File: src/rtl/ecc_scrubber.sv
// rtl/ecc_scrubber.sv - background SECDED memory scrubber sequencing an external decoder/encoder
module ecc_scrubber #(
    parameter int K        = 8,
    parameter int CW       = 13,
    parameter int AW       = 8,
    parameter int DEPTH    = 256,
    parameter int INTERVAL = 1024,
    parameter int CNTW     = 16
) (
    input  logic            clk_i,
    input  logic            rst_ni,
    input  logic            en_i,
    input  logic            clr_i,
    output logic            mem_req_o,
    output logic            mem_we_o,
    output logic [AW-1:0]   mem_adr_o,
    output logic [CW-1:0]   mem_d_o,
    input  logic [CW-1:0]   mem_q_i,
    input  logic            mem_ack_i,
    output logic [CW-1:0]   dec_d_o,
    input  logic [K-1:0]    dec_q_i,
    input  logic            dec_sb_err_i,
    input  logic            dec_db_err_i,
    output logic [K-1:0]    enc_d_o,
    input  logic [CW-1:0]   enc_q_i,
    output logic            busy_o,
    output logic            done_o,
    output logic            db_err_o,
    output logic [AW-1:0]   db_adr_o,
    output logic [CNTW-1:0] sb_cnt_o,
    output logic [CNTW-1:0] db_cnt_o
);

    // Wait counter must hold INTERVAL; keep at least one bit for the back-to-back case.
    localparam int              WW        = (INTERVAL > 0) ? $clog2(INTERVAL + 1) : 1;
    localparam logic [WW-1:0]   WAIT_LOAD = WW'(INTERVAL);
    localparam logic [AW-1:0]   LAST_ADR  = AW'(DEPTH - 1);
    localparam logic [CNTW-1:0] CNT_MAX   = '1;

    typedef enum logic [2:0] {
        S_IDLE,
        S_WAIT,
        S_READ,
        S_CHECK,
        S_WRITE,
        S_NEXT
    } state_t;

    state_t          state_q;
    state_t          state_d;
    logic [WW-1:0]   wait_cnt_q;
    logic [AW-1:0]   adr_q;
    logic [AW-1:0]   mem_adr_q;
    logic [CW-1:0]   rdata_q;
    logic [CW-1:0]   wdata_q;
    logic [AW-1:0]   db_adr_q;
    logic [CNTW-1:0] sb_cnt_q;
    logic [CNTW-1:0] db_cnt_q;

    // The decoder always looks at the captured read word; the encoder re-encodes the corrected bits.
    assign dec_d_o   = rdata_q;
    assign enc_d_o   = dec_q_i;
    assign mem_adr_o = mem_adr_q;
    assign mem_d_o   = wdata_q;
    assign db_adr_o  = db_adr_q;
    assign sb_cnt_o  = sb_cnt_q;
    assign db_cnt_o  = db_cnt_q;

    // State register.
    always_ff @(posedge clk_i) begin
        if (!rst_ni) begin
            state_q <= S_IDLE;
        end else begin
            state_q <= state_d;
        end
    end

    // Next-state logic; en_i is honoured in IDLE and NEXT, and aborts only a pending WAIT.
    always_comb begin
        state_d = state_q;
        case (state_q)
            S_IDLE: begin
                if (en_i) begin
                    state_d = S_WAIT;
                end
            end
            S_WAIT: begin
                if (!en_i) begin
                    state_d = S_IDLE;
                end else if (wait_cnt_q == '0) begin
                    state_d = S_READ;
                end
            end
            S_READ: begin
                if (mem_ack_i) begin
                    state_d = S_CHECK;
                end
            end
            S_CHECK: begin
                if (dec_db_err_i) begin
                    state_d = S_NEXT;
                end else if (dec_sb_err_i) begin
                    state_d = S_WRITE;
                end else begin
                    state_d = S_NEXT;
                end
            end
            S_WRITE: begin
                if (mem_ack_i) begin
                    state_d = S_NEXT;
                end
            end
            S_NEXT: begin
                state_d = en_i ? S_WAIT : S_IDLE;
            end
            default: begin
                state_d = S_IDLE;
            end
        endcase
    end

    // Status and memory-strobe outputs decoded from the current state.
    always_comb begin
        mem_req_o = 1'b0;
        mem_we_o  = 1'b0;
        busy_o    = (state_q != S_IDLE);
        done_o    = 1'b0;
        db_err_o  = 1'b0;
        case (state_q)
            S_READ: begin
                mem_req_o = 1'b1;
            end
            S_WRITE: begin
                mem_req_o = 1'b1;
                mem_we_o  = 1'b1;
            end
            S_CHECK: begin
                db_err_o = dec_db_err_i;
            end
            S_NEXT: begin
                done_o = (adr_q == LAST_ADR);
            end
            default: begin
                mem_req_o = 1'b0;
            end
        endcase
    end

    // Inter-word idle counter: reloaded whenever WAIT can be entered, counted down inside WAIT.
    always_ff @(posedge clk_i) begin
        if (!rst_ni) begin
            wait_cnt_q <= '0;
        end else if (state_q == S_IDLE || state_q == S_NEXT) begin
            wait_cnt_q <= WAIT_LOAD;
        end else if (state_q == S_WAIT && wait_cnt_q != '0) begin
            wait_cnt_q <= wait_cnt_q - WW'(1);
        end
    end

    // Scrub pointer, wrapping after the last word; kept across IDLE so a pass resumes where it stopped.
    always_ff @(posedge clk_i) begin
        if (!rst_ni) begin
            adr_q <= '0;
        end else if (state_q == S_NEXT) begin
            adr_q <= (adr_q == LAST_ADR) ? '0 : adr_q + AW'(1);
        end
    end

    // Memory address is latched when a read is launched, so it holds while idle or checking.
    always_ff @(posedge clk_i) begin
        if (!rst_ni) begin
            mem_adr_q <= '0;
        end else if (state_q == S_WAIT && state_d == S_READ) begin
            mem_adr_q <= adr_q;
        end
    end

    // Read capture; acks outside READ never touch the register.
    always_ff @(posedge clk_i) begin
        if (!rst_ni) begin
            rdata_q <= '0;
        end else if (state_q == S_READ && mem_ack_i) begin
            rdata_q <= mem_q_i;
        end
    end

    // Write-back word: the re-encoded corrected data, taken only when a correction is needed.
    always_ff @(posedge clk_i) begin
        if (!rst_ni) begin
            wdata_q <= '0;
        end else if (state_q == S_CHECK && !dec_db_err_i && dec_sb_err_i) begin
            wdata_q <= enc_q_i;
        end
    end

    // Error log: saturating counters and last uncorrectable address; clear beats a same-cycle increment.
    always_ff @(posedge clk_i) begin
        if (!rst_ni) begin
            sb_cnt_q <= '0;
            db_cnt_q <= '0;
            db_adr_q <= '0;
        end else if (clr_i) begin
            sb_cnt_q <= '0;
            db_cnt_q <= '0;
            db_adr_q <= '0;
        end else if (state_q == S_CHECK) begin
            if (dec_db_err_i) begin
                db_adr_q <= adr_q;
                if (db_cnt_q != CNT_MAX) begin
                    db_cnt_q <= db_cnt_q + CNTW'(1);
                end
            end else if (dec_sb_err_i) begin
                if (sb_cnt_q != CNT_MAX) begin
                    sb_cnt_q <= sb_cnt_q + CNTW'(1);
                end
            end
        end
    end

endmodule

File: config.mk
export PLATFORM = ihp-sg13g2
export DESIGN_NAME = ecc_scrubber
export DESIGN_NICKNAME = d
export VERILOG_FILES = /design/src/rtl/ecc_scrubber.sv
export SDC_FILE = /design/constraint.sdc
export NUM_CORES = 1
export LEC_CHECK = 0
export BUFFER_PORTS_ARGS = -buffer_cell sg13g2_buf_2
export CORE_UTILIZATION = 55
export DETAILED_ROUTE_END_ITERATION = 7
export PLACE_DENSITY = 0.78
export SYNTH_ARGS = -nofsm -noshare
export SYNTH_HDL_FRONTEND = slang
export SYNTH_SLANG_ARGS = --single-unit
File: constraint.sdc
create_clock -name clk_i -period 1.4 [get_ports clk_i]
set_input_delay 0.14 -clock clk_i [delete_from_list [all_inputs] [get_ports clk_i]]
set_output_delay 0.14 -clock clk_i [all_outputs]
set_load 0.02 [all_outputs]
File: ihp-sg13g2_excerpts/config.mk
# From ihp-sg13g2/config.mk (excerpt)
# A value set with ?= is a default, which the design's own settings replace.
export DONT_USE_CELLS += \
sg13g2_lgcp_1 \
sg13g2_sighold \
sg13g2_slgcp_1 \
sg13g2_dfrbp_2
export CORE_MARGIN ?= 17.5
export PLACE_DENSITY ?= 0.65
export MIN_ROUTING_LAYER    ?= Metal2
export MAX_ROUTING_LAYER    ?= Metal5
File: ihp-sg13g2_excerpts/tech.lef
# From ihp-sg13g2/lef/sg13g2_tech.lef (excerpt)
LAYER Metal2
  TYPE ROUTING ;
  DIRECTION VERTICAL ;
  PITCH 0.48 ;
  WIDTH 0.20 ;
END Metal2
LAYER Metal3
  TYPE ROUTING ;
  DIRECTION HORIZONTAL ;
  PITCH 0.42 ;
  WIDTH 0.20 ;
END Metal3
LAYER Metal4
  TYPE ROUTING ;
  DIRECTION VERTICAL ;
  PITCH 0.48 ;
  WIDTH 0.20 ;
END Metal4
LAYER Metal5
  TYPE ROUTING ;
  DIRECTION HORIZONTAL ;
  PITCH 0.42 ;
  WIDTH 0.20 ;
END Metal5
# From ihp-sg13g2/lef/sg13g2_stdcell.lef (excerpt)
SITE CoreSite
  CLASS CORE ;
  SIZE 0.48 BY 3.78 ;
END CoreSite
File: ihp-sg13g2_excerpts/setRC.tcl
# From ihp-sg13g2/setRC.tcl (excerpt)
# Resistance in kohm and capacitance in pF, per um of wire. Final timing uses extracted values instead.
set_layer_rc -layer Metal2 -resistance 2.53519E-03 -capacitance 1.69121E-04
set_layer_rc -layer Metal3 -resistance 1.54329E-03 -capacitance 1.82832E-04
set_layer_rc -layer Metal4 -resistance 6.31424E-04 -capacitance 1.66454E-04
set_layer_rc -layer Metal5 -resistance 6.84051E-04 -capacitance 8.57431E-05
set_wire_rc -signal -resistance 2.07259E-03 -capacitance 1.73072E-04
set_wire_rc -clock -resistance 2.48603E-03 -capacitance 1.44812E-04
File: ihp-sg13g2_excerpts/cells.lib
/* Excerpt of the cell library that the flow read, with its values unchanged. Cells: for some kinds
   of gate, the type with the most total area after synthesis of the first run. Some cells of the
   worst setup path after synthesis of the first run are included. Delay tables are given for some
   arcs of that path, cut to the rows and columns near its slews and loads. Where several tables fit
   an arc's edges, the slowest sets its delay; tables that set no delay on this path are left out.
   The other tables are samples, cut to their first index points. Other cells, attributes and tables
   are omitted. */
/* ihp-sg13g2/lib/sg13g2_stdcell_typ_1p20V_25C.lib */
library (sg13g2_stdcell_typ_1p20V_25C) {
  delay_model : table_lookup;
  capacitive_load_unit (1,pf);
  leakage_power_unit : "1pW";
  time_unit : "1ns";
  voltage_unit : "1V";
  input_threshold_pct_fall : 50;
  input_threshold_pct_rise : 50;
  nom_temperature : 25;
  nom_voltage : 1.2;
  output_threshold_pct_fall : 50;
  output_threshold_pct_rise : 50;
  slew_lower_threshold_pct_fall : 20;
  slew_lower_threshold_pct_rise : 20;
  slew_upper_threshold_pct_fall : 80;
  slew_upper_threshold_pct_rise : 80;
  operating_conditions (sg13g2_stdcell_typ_1p20V_25C) {
    process : 1;
    temperature : 25;
    voltage : 1.2;
  }
  power_lut_template (POWER_7x7ds1) {
    variable_1 : input_transition_time;
    variable_2 : total_output_net_capacitance;
  }
  lu_table_template (TIMING_DELAY_7x7ds1) {
    variable_1 : input_net_transition;
    variable_2 : total_output_net_capacitance;
  }
  power_lut_template (passive_POWER_7x1ds1) {
    variable_1 : input_transition_time;
  }
  cell (sg13g2_a21oi_1) {
    area : 9.072;
    cell_leakage_power : 114.477;
    pin (Y) {
      direction : "output";
      function : "!((A1*A2)+B1)";
    }
    pin (A1) {
      direction : "input";
      capacitance : 0.00301392;
      rise_capacitance : 0.00298592;
      fall_capacitance : 0.00304192;
    }
    pin (A2) {
      direction : "input";
      capacitance : 0.00304949;
      rise_capacitance : 0.00309582;
      fall_capacitance : 0.00300316;
    }
    pin (B1) {
      direction : "input";
      capacitance : 0.00287829;
      rise_capacitance : 0.0029488;
      fall_capacitance : 0.00280779;
    }
  }
  cell (sg13g2_and2_1) {
    area : 9.072;
    cell_leakage_power : 137.61;
    pin (X) {
      direction : "output";
      function : "(A*B)";
    }
    pin (A) {
      direction : "input";
      capacitance : 0.00254256;
      rise_capacitance : 0.00254437;
      fall_capacitance : 0.00254074;
    }
    pin (B) {
      direction : "input";
      capacitance : 0.00253612;
      rise_capacitance : 0.0025895;
      fall_capacitance : 0.00248274;
    }
  }
  cell (sg13g2_buf_4) {
    area : 14.5152;
    pin (X) {
      direction : "output";
      function : "A";
      timing () {
        related_pin : "A";
        timing_sense : positive_unate;
        timing_type : combinational;
        cell_fall (TIMING_DELAY_7x7ds1) {
          index_1 ("0.0186, 0.0966");
          index_2 ("0.001, 0.0936");
          values ( \
            "0.0624446, 0.126646", \
            "0.0998451, 0.165055" \
          );
        }
      }
    }
    pin (A) {
      direction : "input";
      capacitance : 0.00370215;
      rise_capacitance : 0.0038592;
      fall_capacitance : 0.00354511;
    }
  }
  cell (sg13g2_dfrbpq_1) {
    area : 48.9888;
    cell_leakage_power : 510.516;
    pin (Q) {
      direction : "output";
      function : "IQ";
      timing () {
        related_pin : "CLK";
        timing_sense : non_unate;
        timing_type : rising_edge;
        cell_fall (TIMING_DELAY_7x7ds1) {
          index_1 ("0.0186, 0.0966, 0.174");
          index_2 ("0.001, 0.0234, 0.039");
          values ( \
            "0.154285, 0.209118, 0.243731", \
            "0.191894, 0.246853, 0.281603", \
            "0.217177, 0.272107, 0.306819" \
          );
        }
      }
    }
    pin (CLK) {
      direction : "input";
      capacitance : 0.00276968;
      rise_capacitance : 0.00296935;
      fall_capacitance : 0.00253673;
      internal_power () {
        rise_power (passive_POWER_7x1ds1) {
          index_1 ("0.0186, 0.0966");
          values ( \
            "0.0110468, 0.0106605" \
          );
        }
      }
    }
    pin (D) {
      direction : "input";
      capacitance : 0.00141962;
      rise_capacitance : 0.00140953;
      fall_capacitance : 0.00142972;
    }
    pin (RESET_B) {
      direction : "input";
      capacitance : 0.00508666;
      rise_capacitance : 0.00509659;
      fall_capacitance : 0.00507838;
    }
    ff (IQ,IQN) {
      clear : "RESET_B'";
      clocked_on : "CLK";
      next_state : "D";
    }
  }
  cell (sg13g2_mux2_1) {
    area : 18.144;
    cell_leakage_power : 246.339;
    pin (X) {
      direction : "output";
      function : "(!S*A0)+(S*A1)";
      timing () {
        related_pin : "S";
        timing_sense : negative_unate;
        timing_type : combinational;
        when : "(A0 * !A1)";
        cell_fall (TIMING_DELAY_7x7ds1) {
          index_1 ("0.174, 0.3294, 0.6408");
          index_2 ("0.001, 0.0234, 0.039");
          values ( \
            "0.193266, 0.259153, 0.295551", \
            "0.223782, 0.289763, 0.326061", \
            "0.268417, 0.334422, 0.370815" \
          );
        }
      }
      internal_power () {
        related_pin : "S";
        rise_power (POWER_7x7ds1) {
          index_1 ("0.0186, 0.0966, 0.174");
          index_2 ("0.001, 0.0234");
          values ( \
            "0.00907677, 0.00945737", \
            "0.00898543, 0.00934673", \
            "0.00895423, 0.00924473" \
          );
        }
      }
    }
    pin (A0) {
      direction : "input";
      capacitance : 0.00278055;
      rise_capacitance : 0.00282301;
      fall_capacitance : 0.00273808;
    }
    pin (A1) {
      direction : "input";
      capacitance : 0.00288461;
      rise_capacitance : 0.0029269;
      fall_capacitance : 0.00284232;
    }
    pin (S) {
      direction : "input";
      capacitance : 0.00505031;
      rise_capacitance : 0.00509659;
      fall_capacitance : 0.00500403;
    }
  }
  cell (sg13g2_nor4_2) {
    area : 21.7728;
    pin (Y) {
      direction : "output";
      function : "!(A+B+C+D)";
      timing () {
        related_pin : "D";
        timing_sense : negative_unate;
        timing_type : combinational;
        cell_rise (TIMING_DELAY_7x7ds1) {
          index_1 ("0.0186, 0.0966");
          index_2 ("0.001, 0.0468");
          values ( \
            "0.0622659, 0.339914", \
            "0.0865372, 0.365531" \
          );
        }
      }
    }
    pin (A) {
      direction : "input";
      capacitance : 0.00575888;
      rise_capacitance : 0.00569235;
      fall_capacitance : 0.0058254;
    }
    pin (B) {
      direction : "input";
      capacitance : 0.00571716;
      rise_capacitance : 0.00569981;
      fall_capacitance : 0.0057345;
    }
    pin (C) {
      direction : "input";
      capacitance : 0.00567206;
      rise_capacitance : 0.00570015;
      fall_capacitance : 0.00564397;
    }
    pin (D) {
      direction : "input";
      capacitance : 0.00553397;
      rise_capacitance : 0.00571868;
      fall_capacitance : 0.00534926;
    }
  }
  cell (sg13g2_or4_1) {
    area : 14.5152;
    pin (X) {
      direction : "output";
      function : "(A+B+C+D)";
      timing () {
        related_pin : "A";
        timing_sense : positive_unate;
        timing_type : combinational;
        cell_fall (TIMING_DELAY_7x7ds1) {
          index_1 ("0.0186, 0.0966");
          index_2 ("0.001, 0.0234");
          values ( \
            "0.186325, 0.273292", \
            "0.21251, 0.299456" \
          );
        }
      }
    }
    pin (A) {
      direction : "input";
      capacitance : 0.00258785;
      rise_capacitance : 0.00260102;
      fall_capacitance : 0.00257468;
    }
    pin (B) {
      direction : "input";
      capacitance : 0.00249715;
      rise_capacitance : 0.00253225;
      fall_capacitance : 0.00246206;
    }
    pin (C) {
      direction : "input";
      capacitance : 0.00246439;
      rise_capacitance : 0.00251537;
      fall_capacitance : 0.00241342;
    }
    pin (D) {
      direction : "input";
      capacitance : 0.00238229;
      rise_capacitance : 0.00248657;
      fall_capacitance : 0.00227801;
    }
  }
}
# --- Word level (Yosys, flattened, before mapping) ---
# Index checks and enable logic that the tools add are counted.
totals:
  regBits: 96
  latchBits: 0
  ram_bits: 0
  mem_bits_ro: 0
  in_bits: 41
  output_inout_bits: 87
  elab_cells: 59
  mem_count: 0
classes:
  n_addsub: 4
  multipliers: 0
  div: 0
  n_lt_le_gt_ge: 0
  eq_ne: 9
  n_shift: 0
  muxes: 16
  bitwise: 2
  reduce_logical: 18
op_table:
  columns: ["cell", "count"]
  rows:
  - ["16-bit by 1-bit adder with 16-bit output (second input constant)", 2]
  - ["16-bit != test (second input constant)", 2]
  - ["11-bit 2-to-1 mux", 2]
  - ["3-bit case mux with 6 select lines", 1]
  - ["3-bit 2-to-1 mux", 5]
  - ["11-bit logical NOT", 1]
  - ["11-bit nonzero test", 1]
  - ["11-bit by 1-bit subtractor with 11-bit output (second input constant)", 1]
  - ["3-bit by 2-bit equality test with 1-bit output (second input constant)", 3]
  - ["8-bit by 1-bit adder with 8-bit output (second input constant)", 1]
  - ["8-bit equality test (second input constant)", 1]
  - ["8-bit 2-to-1 mux", 1]
  - ["1-bit 2-to-1 mux", 7]
  - ["3-bit equality test (second input constant)", 2]
  - ["2-bit OR reduction", 3]
  - ["1-bit logical AND", 5]
  - ["4-bit AND reduction", 1]
  - ["3-bit by 1-bit equality test with 1-bit output (second input constant)", 1]
  - ["3-bit logical NOT", 1]
  - ["3-bit AND reduction", 1]
  - ["3-bit nonzero test", 1]
  - ["1-bit inverter", 2]
  - ["2-bit AND reduction", 1]
  - ["2-bit nonzero test", 1]
  - ["2 further kinds", 2]

# --- Logic depth before layout (Yosys ltp) ---
# Gate-level depths: netlist of the first run.
logic_depth:
  ltp_word: 6
  ltp_mapped: 9
  mapped_depth_nobuf: 5

# --- Worst setup path after synthesis of the first run ---
# OpenSTA, ideal clock, no wires.
synth_path:
  path_type: "register to register"
  from: "register wait_cnt_q[0]"
  to: "register mem_adr_q[3], in the netlist mem_adr_o[3]"
  setup_ps: 122
  arrival_time_ps: 1122
  required_time_ps: 1278
  setup_slack_ps: 156
  path_stages_with_launch: 6
  n_path_buf: 1
  synth_period_minus_slack_ps: 1244
  path_cell_list: "dfrbpq_1 -> or4_1 -> or4_1 -> buf_4 -> nor4_2 -> mux2_1"
synth_between:
  elab_chain_cells: 6
synth_lines:
  columns: ["item", "line", "source"]
  rows:
  - ["from (decl)", "51", "logic [WW-1:0] wait_cnt_q;"]
  - ["from (signal assigned)", "156", "wait_cnt_q <= wait_cnt_q - WW'(1);"]
  - ["11-bit logical NOT", "90", "end else if (wait_cnt_q == '0) begin"]
  - ["3-bit 2-to-1 mux", "90", null]
  - ["3-bit 2-to-1 mux", "88", "if (!en_i) begin"]
  - ["3-bit case mux with 6 select lines", "81", "case (state_q)"]
  - ["3-bit by 2-bit equality test with 1-bit output", "173", "end else if (state_q == S_WAIT && state_d == S_READ) begin"]
  - ["1-bit logical AND", "173", null]
  - ["to (signal assigned)", "174", "mem_adr_q <= adr_q;"]
  - ["to (decl)", "53", "logic [AW-1:0] mem_adr_q;"]
# Every way passes these cells.
# A chain may end at the register's enable or synchronous reset.

# --- Worst setup path after layout of the first run ---
layout_path:
  from: "register state_q[2]"
  to: "output port done_o"
layout_between:
  elab_chain_cells: 2
layout_lines:
  columns: ["item", "line", "source"]
  rows:
  - ["from (decl)", "49", "state_t state_q;"]
  - ["from (signal assigned)", "74", "state_q <= state_d;"]
  - ["3-bit equality test", "129", "case (state_q)"]
  - ["1-bit 2-to-1 mux", "129", null]
  - ["to (decl)", "27", "output logic done_o,"]
# Every way passes these cells.

# --- Use of the excerpt's cells after synthesis of the first run ---
synth_cells_by_type:
  columns: ["cell", "count", "total_area_um2"]
  rows:
  - ["dfrbpq_1", 96, 4702.9]
  - ["mux2_1", 36, 653.2]
  - ["a21oi_1", 46, 417.3]
  - ["and2_1", 41, 372.0]
  - ["or4_1", 9, 130.6]
  - ["buf_4", 5, 72.6]
  - ["nor4_2", 3, 65.3]
  - ["other types (25)", 325, 2815.8]
  - ["total", 561, 9229.7]

# --- Worst setup path after synthesis of the first run, arc by arc ---
# OpenSTA, ideal clock, no wires.
synth_path_start:
  path_type: "register to register"
  launch_clk_at_ns: 0.0000
synth_path_arcs:
  columns: ["cell", "arc", "edges", "input_transition_ns", "fanout", "load_pF", "arc_delay_ns"]
  rows:
  - ["dfrbpq_1", "CLK -> Q", "rise -> fall", 0.0000, 5, 0.0134, 0.1756]
  - ["or4_1", "A -> X", "fall -> fall", 0.0500, 3, 0.0082, 0.2247]
  - ["or4_1", "D -> X", "fall -> fall", 0.0586, 1, 0.0036, 0.1638]
  - ["buf_4", "A -> X", "fall -> fall", 0.0439, 7, 0.0227, 0.0897]
  - ["nor4_2", "D -> Y", "fall -> rise", 0.0329, 6, 0.0306, 0.2462]
  - ["mux2_1", "S -> X", "rise -> fall", 0.3142, 1, 0.0014, 0.2221]
synth_path_end:
  arrival_time_ns: 1.1221
  required_time_ns: 1.2783
  setup_slack_ns: 0.1561

==> flow_summary.toml, run 1 <==
[yosys]
yosysWarnings = 1
synth_top_area_share_pct = 50.95
synth_most_common_cell = "dfrbpq_1"
netlist_instances = 561
synthTopCellsByCount = "dfrbpq_1 (96), nand2_1 (49), nor2_1 (48)"
avgSynthCellArea_sq_um = 16.45
ys.flop_type = "dfrbpq_1"
synth-seq-area-share_pct = 50.95
yosys.area.top_type = "dfrbpq_1"
ys_types = 32
synth_seq_cells = 96
yosys-top-cells-area = "dfrbpq_1 (51%), mux2_1 (7.1%), a21oi_1 (4.5%)"
syn_area_sq_um = 9230

[global_routing]
gr-total-overflow = 0
antenna_found_initial = 0
grt_pass1_wl_microns = 29030
grt_max_degree = 17
grt.total_usage_pct = 9.240
grt_pass1_vias = 4650

[detailed_routing]
detail-route-antenna-nets = 0
drt_wl_total_microns = 18280
route.detailed.drc = 0
vias = 4533
dr_wl_metal3_microns = 8092
vias_per_cell = 5.652
wl_metal2_microns = 9865
first_pass_iters = 4
routedWlPerCell_microns = 22.79
drtIter0Drc = 248
wl_metal4_microns = 315

[finish]
fillers = 769
utilization_pct = 72.10
area_growth_pct = 25.81
n_antenna_cell = 0
fin_cells = 802
nets = 845
drive_above_1_share_pct = 18.45

[setup_path]
worstSetupStartpointType = "register"
crit_chain = "buf_8, nand3b_1, nor4_2, and3_1, buf_8"
cp_data_required_time_ns = 1.26
crit_path_frequent_cell = "buf_8"
cp-end-kind = "output port"
setup.worst_path.class = "register to output port"
cpMaxStageDelayCell = "dfrbpq_2"
crit_fanout = 4
worstPathArrival_ns = 1.16
slowest_delay_ns = 0.19

[worst_hold_path]
min_path_type = "primary input to register"

[die]
die_w_microns = 164.5
start_util_pct = 57.31
die_h_microns = 164.5
boundaryPins = 128
die-area_sq_um = 27080
core_area_sq_um = 16110
num_rows = 33
tap_cells = 0

[placed_design]
portBuffers = 111
pre_cts_ws_ns = 0.04985
place.gp.congestion = 0.5772
dp.cells = 765
dp_hpwl_microns = 14120

[power]
peakVddDrop_mv = 9.073
power_frac_clock_pct = 27.7
p_int_uw = 4706
p_leak_uw = 0.3409
pwr-share-comb_pct = 4.9
pwr-share-seq_pct = 67.4
powerDensity_nw_per_um2 = 477.8
p_sw_share_pct = 15.19
netSwitchingPower_uw = 842.9

[clock_network]
worstSkewPairLatency_ns = 0.33
cts_tree = "built"
clk_path_buf_depth = 2
cts_buffers = 17
htree_levels = 4
clock-sinks = 96
clk_pin_slew_worst_paths_ns = 0.04
clock-root-buffer = "buf_4"

[timing]
tightest_slew_ns = 0.3873
worst_clock_skew_ns = 0.004944
fanout_violations = 1
setup_viol = 0
holdWs_ns = 0.06049
hold_viol_final = 0
slew_violations = 0
rsz0062_at_grt = "true"
fin_tns_setup_ns = 0
max_slew_margin_pct = 84.55
setup_ws_ns = 0.09595
post-route-period-util_pct = 93.15
layout_min_cycle_time_ns = 1.304
max_freq_ghz = 0.7668

[outcome]
violations = "fanout limit"
status = "finished, violations left"

[run]
cap_violations = 0
-- worst max-delay path, delay by kind of cell, from the launching register on --
kind,cells,cell delay (ns)
AND/OR/NAND/NOR,3,0.48
buffers and inverters,2,0.16
flip-flops,1,0.19
-- placed cells by master, fill, tap and decap left out, drive strengths merged --
master / n
mux2: 36
o21ai: 32
xor2: 4
nor4: 19
nand4: 12
a221oi: 5
a22oi: 3
or4: 9
or2: 6
nor2: 49
inv: 26
a21o: 1
and3: 6
tiehi: 96
and2: 41
nand2b: 9
a21oi: 46
nor2b: 3
nor3: 20
dlygate4sd3: 13
or3: 5
dfrbpq: 96
buf: 184
xnor2: 4
and4: 3
nand3: 21
nand2: 49
nand3b: 4
-- logic make-up after synthesis --
kind of cell           share of synthesized area (%)
AND/OR/NAND/NOR                                25.61
AO/OA/AOI/OAI                                  8.943
XOR/XNOR                                       1.258
buffers and inverters                          6.074
flip-flops                                     50.95
multiplexers                                   7.077
other                                        0.07863
-- per-layer routing --
| layer | part of all wire [%] | global-route usage, % | vias to the layer above |
|---|---|---|---|
| Metal5 | 0.038 | 0 | - |
| Metal4 | 1.7 | 0.03380 | 2 |
| Metal3 | 44 | 14.32 | 88 |
| Metal1 | - | - | 2381 |
| Metal2 | 54 | 23.59 | 2062 |
-- what timing repair did --
item	CTS	global route
hold buffers	13	0
endpoints found under the hold margin	13	0
setup endpoints to repair	2	12
setup buffers	1	6
cloned	0	0
resized for setup	2	14
pin swaps	1	6
-- path summary, 6_finish.rpt --
check	start	endpoint	cells past startpoint	slack, ns
max	state_q[2]$_SDFF_PN0_	done_o	5	0.1
min	en_i	state_q[0]$_SDFF_PN0_	3	0.06
max reg2reg	wait_cnt_q[0]$_SDFFE_PP0P_	mem_adr_o[6]$_SDFFE_PN0P_	4	0.1
min reg2reg	db_adr_o[5]$_SDFFE_PP0P_	db_adr_o[5]$_SDFFE_PP0P_	2	0.30
-- layout make-up --
class	count	area, sq um	area share [%]
Clock buffer	17	391.9	3.375
Inverter	26	143.3	1.234
Multi-Input combinational cell	387	3993	34.39
Sequential cell	96	4712	40.58
Tie cell	96	696.7	6.000
Timing Repair Buffer	180	1675	14.42
-- registers in the layout, indices dropped and copies added, names as in the netlist --
signal / count
db_cnt_o: 16
wait_cnt_q: 11
adr_q: 8
sb_cnt_o: 16
mem_d_o: 13
dec_d_o: 13
mem_adr_o: 8
db_adr_o: 8
state_q: 3
-- metrics by stage --
step / cell area [sq um] / power (uW)
floorplan: 9919 / 3959
CTS: 11500 / 5578
global placement: 10870 / 4015
finish: 11610 / 5549
detailed placement: 10870 / 4021
global route: 11610 / 5714
-- power by group through the flow --
| stage | clock, uW | combinational, uW | sequential (uW) |
|---|---|---|---|
| CTS | 1580 | 264 | 3740 |
| floorplan | 0 | 179 | 3780 |
| global route | 1670 | 303 | 3740 |
| global placement | 0 | 235 | 3780 |
| detailed placement | 0 | 241 | 3780 |
| finish | 1540 | 273 | 3740 |
Power figures use the tool's default switching activity.
==> run 2, diff against run 1 <==
--- a/config.mk
+++ b/config.mk
@@ -6,9 +6,10 @@
 export NUM_CORES = 1
 export LEC_CHECK = 0
 export BUFFER_PORTS_ARGS = -buffer_cell sg13g2_buf_2
+export CAP_MARGIN = 20
 export CORE_UTILIZATION = 55
 export DETAILED_ROUTE_END_ITERATION = 7
-export PLACE_DENSITY = 0.78
+export PLACE_DENSITY = 0.9
 export SYNTH_ARGS = -nofsm -noshare
 export SYNTH_HDL_FRONTEND = slang
 export SYNTH_SLANG_ARGS = --single-unit
==> flow_summary.toml, run 2 (synthesis results as in run 1) <==
[setup_path]
worstSetupStartpointType = "register"
crit_family = "simple AND/OR/NAND/NOR gates"
endpoint = "done_o"
cp_data_required_time_ns = 1.26
crit_fanout = 5
cp_num_buf_inv = 2
worstPathArrival_ns = 1.22
reg2reg_depth = 7
rrSetupSlack_ns = 0.07
cpMaxStageDelayCell = "dfrbpq_2"
slowest_delay_ns = 0.20
crit_path_frequent_cell = "buf_8"
setup.worst_path.class = "register to output port"
cp-end-kind = "output port"
startpoint = "state_q[1]$_SDFF_PN0_"
reg2reg_to = "mem_adr_o[2]$_SDFFE_PN0P_"
crit_chain = "buf_8, nand3b_1, nor4_2, and3_1, buf_8"
cp.depth = 5
rr_startpoint = "state_q[1]$_SDFF_PN0_"

[detailed_routing]
routedWlPerCell_microns = 23.51
detail-route-antenna-nets = 0
wl_metal2_microns = 9861
drt_wl_total_microns = 18970
vias = 4713
vias_per_cell = 5.840
highest_layer = "Metal5"
first_pass_iters = 4
route.detailed.drc = 0
wl_metal4_microns = 1140
drtIter0Drc = 366
dr_wl_metal3_microns = 7950

[finish]
final_common_cell = "buf_2"
final_cell_mix = "buf_2 (117), tiehi (96), dfrbpq_1 (92)"
n_antenna_cell = 0
nets = 850
fin_cells = 807
drive_above_1_share_pct = 18.71
area_growth_pct = 26.20
multi_input_comb_area_sq_um = 3993
finalInstanceArea_sq_um = 11650
fillers = 706
ff_latch_area_sq_um = 4710
utilization_pct = 72.32

[placed_design]
placed_area_sq_um = 10880
dp_hpwl_microns = 14290
pre_cts_ws_ns = -0.006240
place.gp.congestion = 0.5710
portBuffers = 111
dp.cells = 766

[global_routing]
grt_max_degree = 17
grt_pass1_wl_microns = 29840
antenna_found_initial = 0
grt_pass1_vias = 4701
grt.total_usage_pct = 9.541
gr-total-overflow = 0

[die]
die-area_sq_um = 27080
die_w_microns = 164.5
boundaryPins = 128
core_area_sq_um = 16110
tap_cells = 0
die_h_microns = 164.5
start_util_pct = 57.31
num_rows = 33

[timing]
max_freq_ghz = 0.7328
hold_viol_final = 0
slew_violations = 0
tightest_slew_ns = 0.3693
layout_min_cycle_time_ns = 1.365
setup_ws_ns = 0.03536
setup_viol = 0
rsz0062_at_grt = "true"
worst_clock_skew_ns = 0.004884
post-route-period-util_pct = 97.47
max_slew_margin_pct = 85.27
fanout_violations = 1

[clock_network]
htree_levels = 4
clk_pin_slew_worst_paths_ns = 0.04
cts_tree = "built"
worstSkewPairLatency_ns = 0.33
clk_path_buf_depth = 2
clock-sinks = 96
clock-root-buffer = "buf_4"
cts_buffers = 17

[worst_hold_path]
hp-start = "rst_ni"
min_path_type = "primary input to register"

[outcome]
violations = "fanout limit"
status = "finished, violations left"

[power]
peakVddDrop_mv = 7.891
powerDensity_nw_per_um2 = 475.2
finalPower_uw = 5536
p_leak_uw = 0.3518

[run]
cap_violations = 0
==> run 2: cell count changes in the layout (fill, tap and decap cells not counted), sizes merged <==
cell	previous run	this run
buf	184	189
==> run 2: how the worst min path moves through the flow <==
stage / to / cells after the start / slack [ns]
detailed placement: enc_d_o[3] / 0 / 0.28
floorplan: mem_d_o[0]$_SDFFE_PN0P_ / 2 / 0.25
global placement: enc_d_o[3] / 0 / 0.28
global route: dec_d_o[10]$_SDFFE_PN0P_ / 3 / 0.03
CTS: wait_cnt_q[10]$_SDFFE_PN0P_ / 3 / 0.03
finish: wait_cnt_q[10]$_SDFFE_PN0P_ / 3 / 0.05
==> run 2: through the flow <==
stage	setup TNS, ns	hold WS (ns)
2_1_floorplan	0	0.2455
3_3_place_gp	0	0.2801
3_5_place_dp	-0.006240	0.2801
4_1_cts	0	0.02750
5_1_grt	-0.1286	0.03430
6_report	0	0.04952
==> run 2: worst register-to-register path, stage by stage (launching register included) <==
cell and delay [ns]:
dfrbpq_2 0.20, buf_1 0.08, buf_1 0.08, nand2b_1 0.11, or4_1 0.27, nor4_2 0.12
buf_2 0.16, mux2_1 0.18
==> run 2: final cells by class <==
| type | count | area share, % |
|---|---|---|
| sequential | 96 | 40.44 |
| clock buffer | 17 | 3.364 |
| tie | 96 | 5.981 |
| multi-input combinational | 387 | 34.28 |
| timing repair buffer | 185 | 14.70 |
| inverter | 26 | 1.231 |
==> run 2: metal layers <==
metal   GRT usage (%)  vias to the layer above
Metal5              0                        -
Metal3          13.82                      210
Metal4         0.2197                        4
Metal1              -                     2386
Metal2          25.42                     2113
==> run 2: where the power goes <==
group,total [uW],internal (uW),switching [uW]
clock,1510,861,651
combinational,283,119,164
sequential,3740,3730,10.4
==> run 2: repair_timing <==
item | 4_1_cts | 5_1_grt
endpoints found under the hold margin | 13 | 0
setup buffers | 3 | 8
pin swaps | 3 | 5
gates resized for setup | 6 | 8
hold buffers | 13 | 0
endpoints found under the setup margin | 6 | 21
==> run 3, diff against run 2 <==
--- a/config.mk
+++ b/config.mk
@@ -10,6 +10,7 @@
 export CORE_UTILIZATION = 55
 export DETAILED_ROUTE_END_ITERATION = 7
 export PLACE_DENSITY = 0.9
+export RECOVER_POWER = 25
 export SYNTH_ARGS = -nofsm -noshare
 export SYNTH_HDL_FRONTEND = slang
 export SYNTH_SLANG_ARGS = --single-unit
==> flow_summary.toml, run 3 (synthesis results as in run 1) <==
[placed_design]
place.gp.congestion = 0.5710
pre_cts_ws_ns = -0.006240
placed_area_sq_um = 10880
portBuffers = 111
dp_hpwl_microns = 14290

[finish]
nets = 850
area_growth_pct = 25.52
final_common_cell = "tiehi"
final_cell_mix = "tiehi (96), dfrbpq_1 (92), buf_1 (87)"
n_antenna_cell = 0
utilization_pct = 71.93
fillers = 729
finalInstanceArea_sq_um = 11580
drive_above_1_share_pct = 14.37

[global_routing]
grt_max_degree = 17
gr-total-overflow = 0
grt_pass1_wl_microns = 29840
antenna_found_initial = 0
grt_pass1_vias = 4701
grt.total_usage_pct = 9.541

[die]
core_area_sq_um = 16110
tap_cells = 0
start_util_pct = 57.31
die_h_microns = 164.5
die-area_sq_um = 27080
boundaryPins = 128
die_w_microns = 164.5
num_rows = 33

[timing]
slew_violations = 0
fanout_violations = 1
rsz0062_at_grt = "true"
tightest_slew_ns = 0.3680
setup_ws_ns = 0.03175
max_freq_ghz = 0.7309
fin_tns_setup_ns = 0
layout_min_cycle_time_ns = 1.368
hold_viol_final = 0
setup_viol = 0
post-route-period-util_pct = 97.73
max_slew_margin_pct = 85.32
worst_clock_skew_ns = 0.007006

[worst_hold_path]
min_path_type = "primary input to register"

[power]
powerDensity_nw_per_um2 = 478.2
p_leak_uw = 0.3499
finalPower_uw = 5539
peakVddDrop_mv = 7.891

[clock_network]
clock-sinks = 96
cts_tree = "built"
clk_pin_slew_worst_paths_ns = 0.04
cts_buffers = 17
worstSkewPairLatency_ns = 0.34
htree_levels = 4
clock-root-buffer = "buf_4"
clk_path_buf_depth = 2

[detailed_routing]
drtIter0Drc = 365
vias = 4718
drt_wl_total_microns = 18950
route.detailed.drc = 0
vias_per_cell = 5.846
routedWlPerCell_microns = 23.48
first_pass_iters = 5
detail-route-antenna-nets = 0

[setup_path]
cp-end-kind = "output port"
cp_data_required_time_ns = 1.26
setup.worst_path.class = "register to output port"
worstPathArrival_ns = 1.23
worstSetupStartpointType = "register"
crit_fanout = 5

[outcome]
violations = "fanout limit"
status = "finished, violations left"

[run]
cap_violations = 0
run 3: cell types whose count changed in the layout (fill, tap and decap cells not counted):
cell,before,now
buf_1,52,87
buf_2,117,82
run 3: timing repair:
item / 4_1_cts / 5_1_grt
hold buffers: 13 / 0
setup buffers: 3 / 8
endpoints found under the setup margin: 6 / 21
pin swaps: 3 / 5
hold endpoints to repair: 13 / 0
resized for setup: 6 / 8
run 3: layout make-up:
type	count	area (sq um)	area share (%)
tie cells	96	696.7	6.014
multi-input cells	387	3993	34.47
clock buffers	17	391.9	3.383
inverters	26	143.3	1.237
flip-flops and latches	96	4710	40.66
repair buffers	185	1649	14.24
run 3: layer usage:
layer,track usage [%],wire (microns)
Metal2,25.42,9919
Metal3,13.82,7972
Metal4,0.2197,1048
Metal5,0,11
run 3: worst max-delay path, cell delays in order, from the launching register on:
cell and delay [ns]:
dfrbpq_2 0.20, buf_8 0.08, nand3b_1 0.14, nor4_2 0.18
and3_1 0.19, buf_8 0.10
run 3: path summary, 6_finish.rpt:
kind,startpoint,end,slack [ns],cells after the start
worst max-delay path,state_q[1]$_SDFF_PN0_,done_o,0.03,5
worst min-delay path,rst_ni,wait_cnt_q[10]$_SDFFE_PN0P_,0.05,3
worst max register to register,state_q[0]$_SDFF_PN0_,sb_cnt_o[12]$_SDFFE_PP0P_,0.07,5
worst min register to register,db_adr_o[0]$_SDFFE_PP0P_,db_adr_o[0]$_SDFFE_PP0P_,0.31,2
run 3: where the power goes:
group          internal (uW)  switching, uW
Clock                    862            656
Sequential              3730           10.4
Combinational            118            164
run 3: metrics by stage:
step                hold slack, ns  std cells
floorplan                   0.2455        656
global placement            0.2801        766
detailed placement          0.2801        766
CTS                        0.02750        799
global route               0.03430        807
finish                     0.04858        807
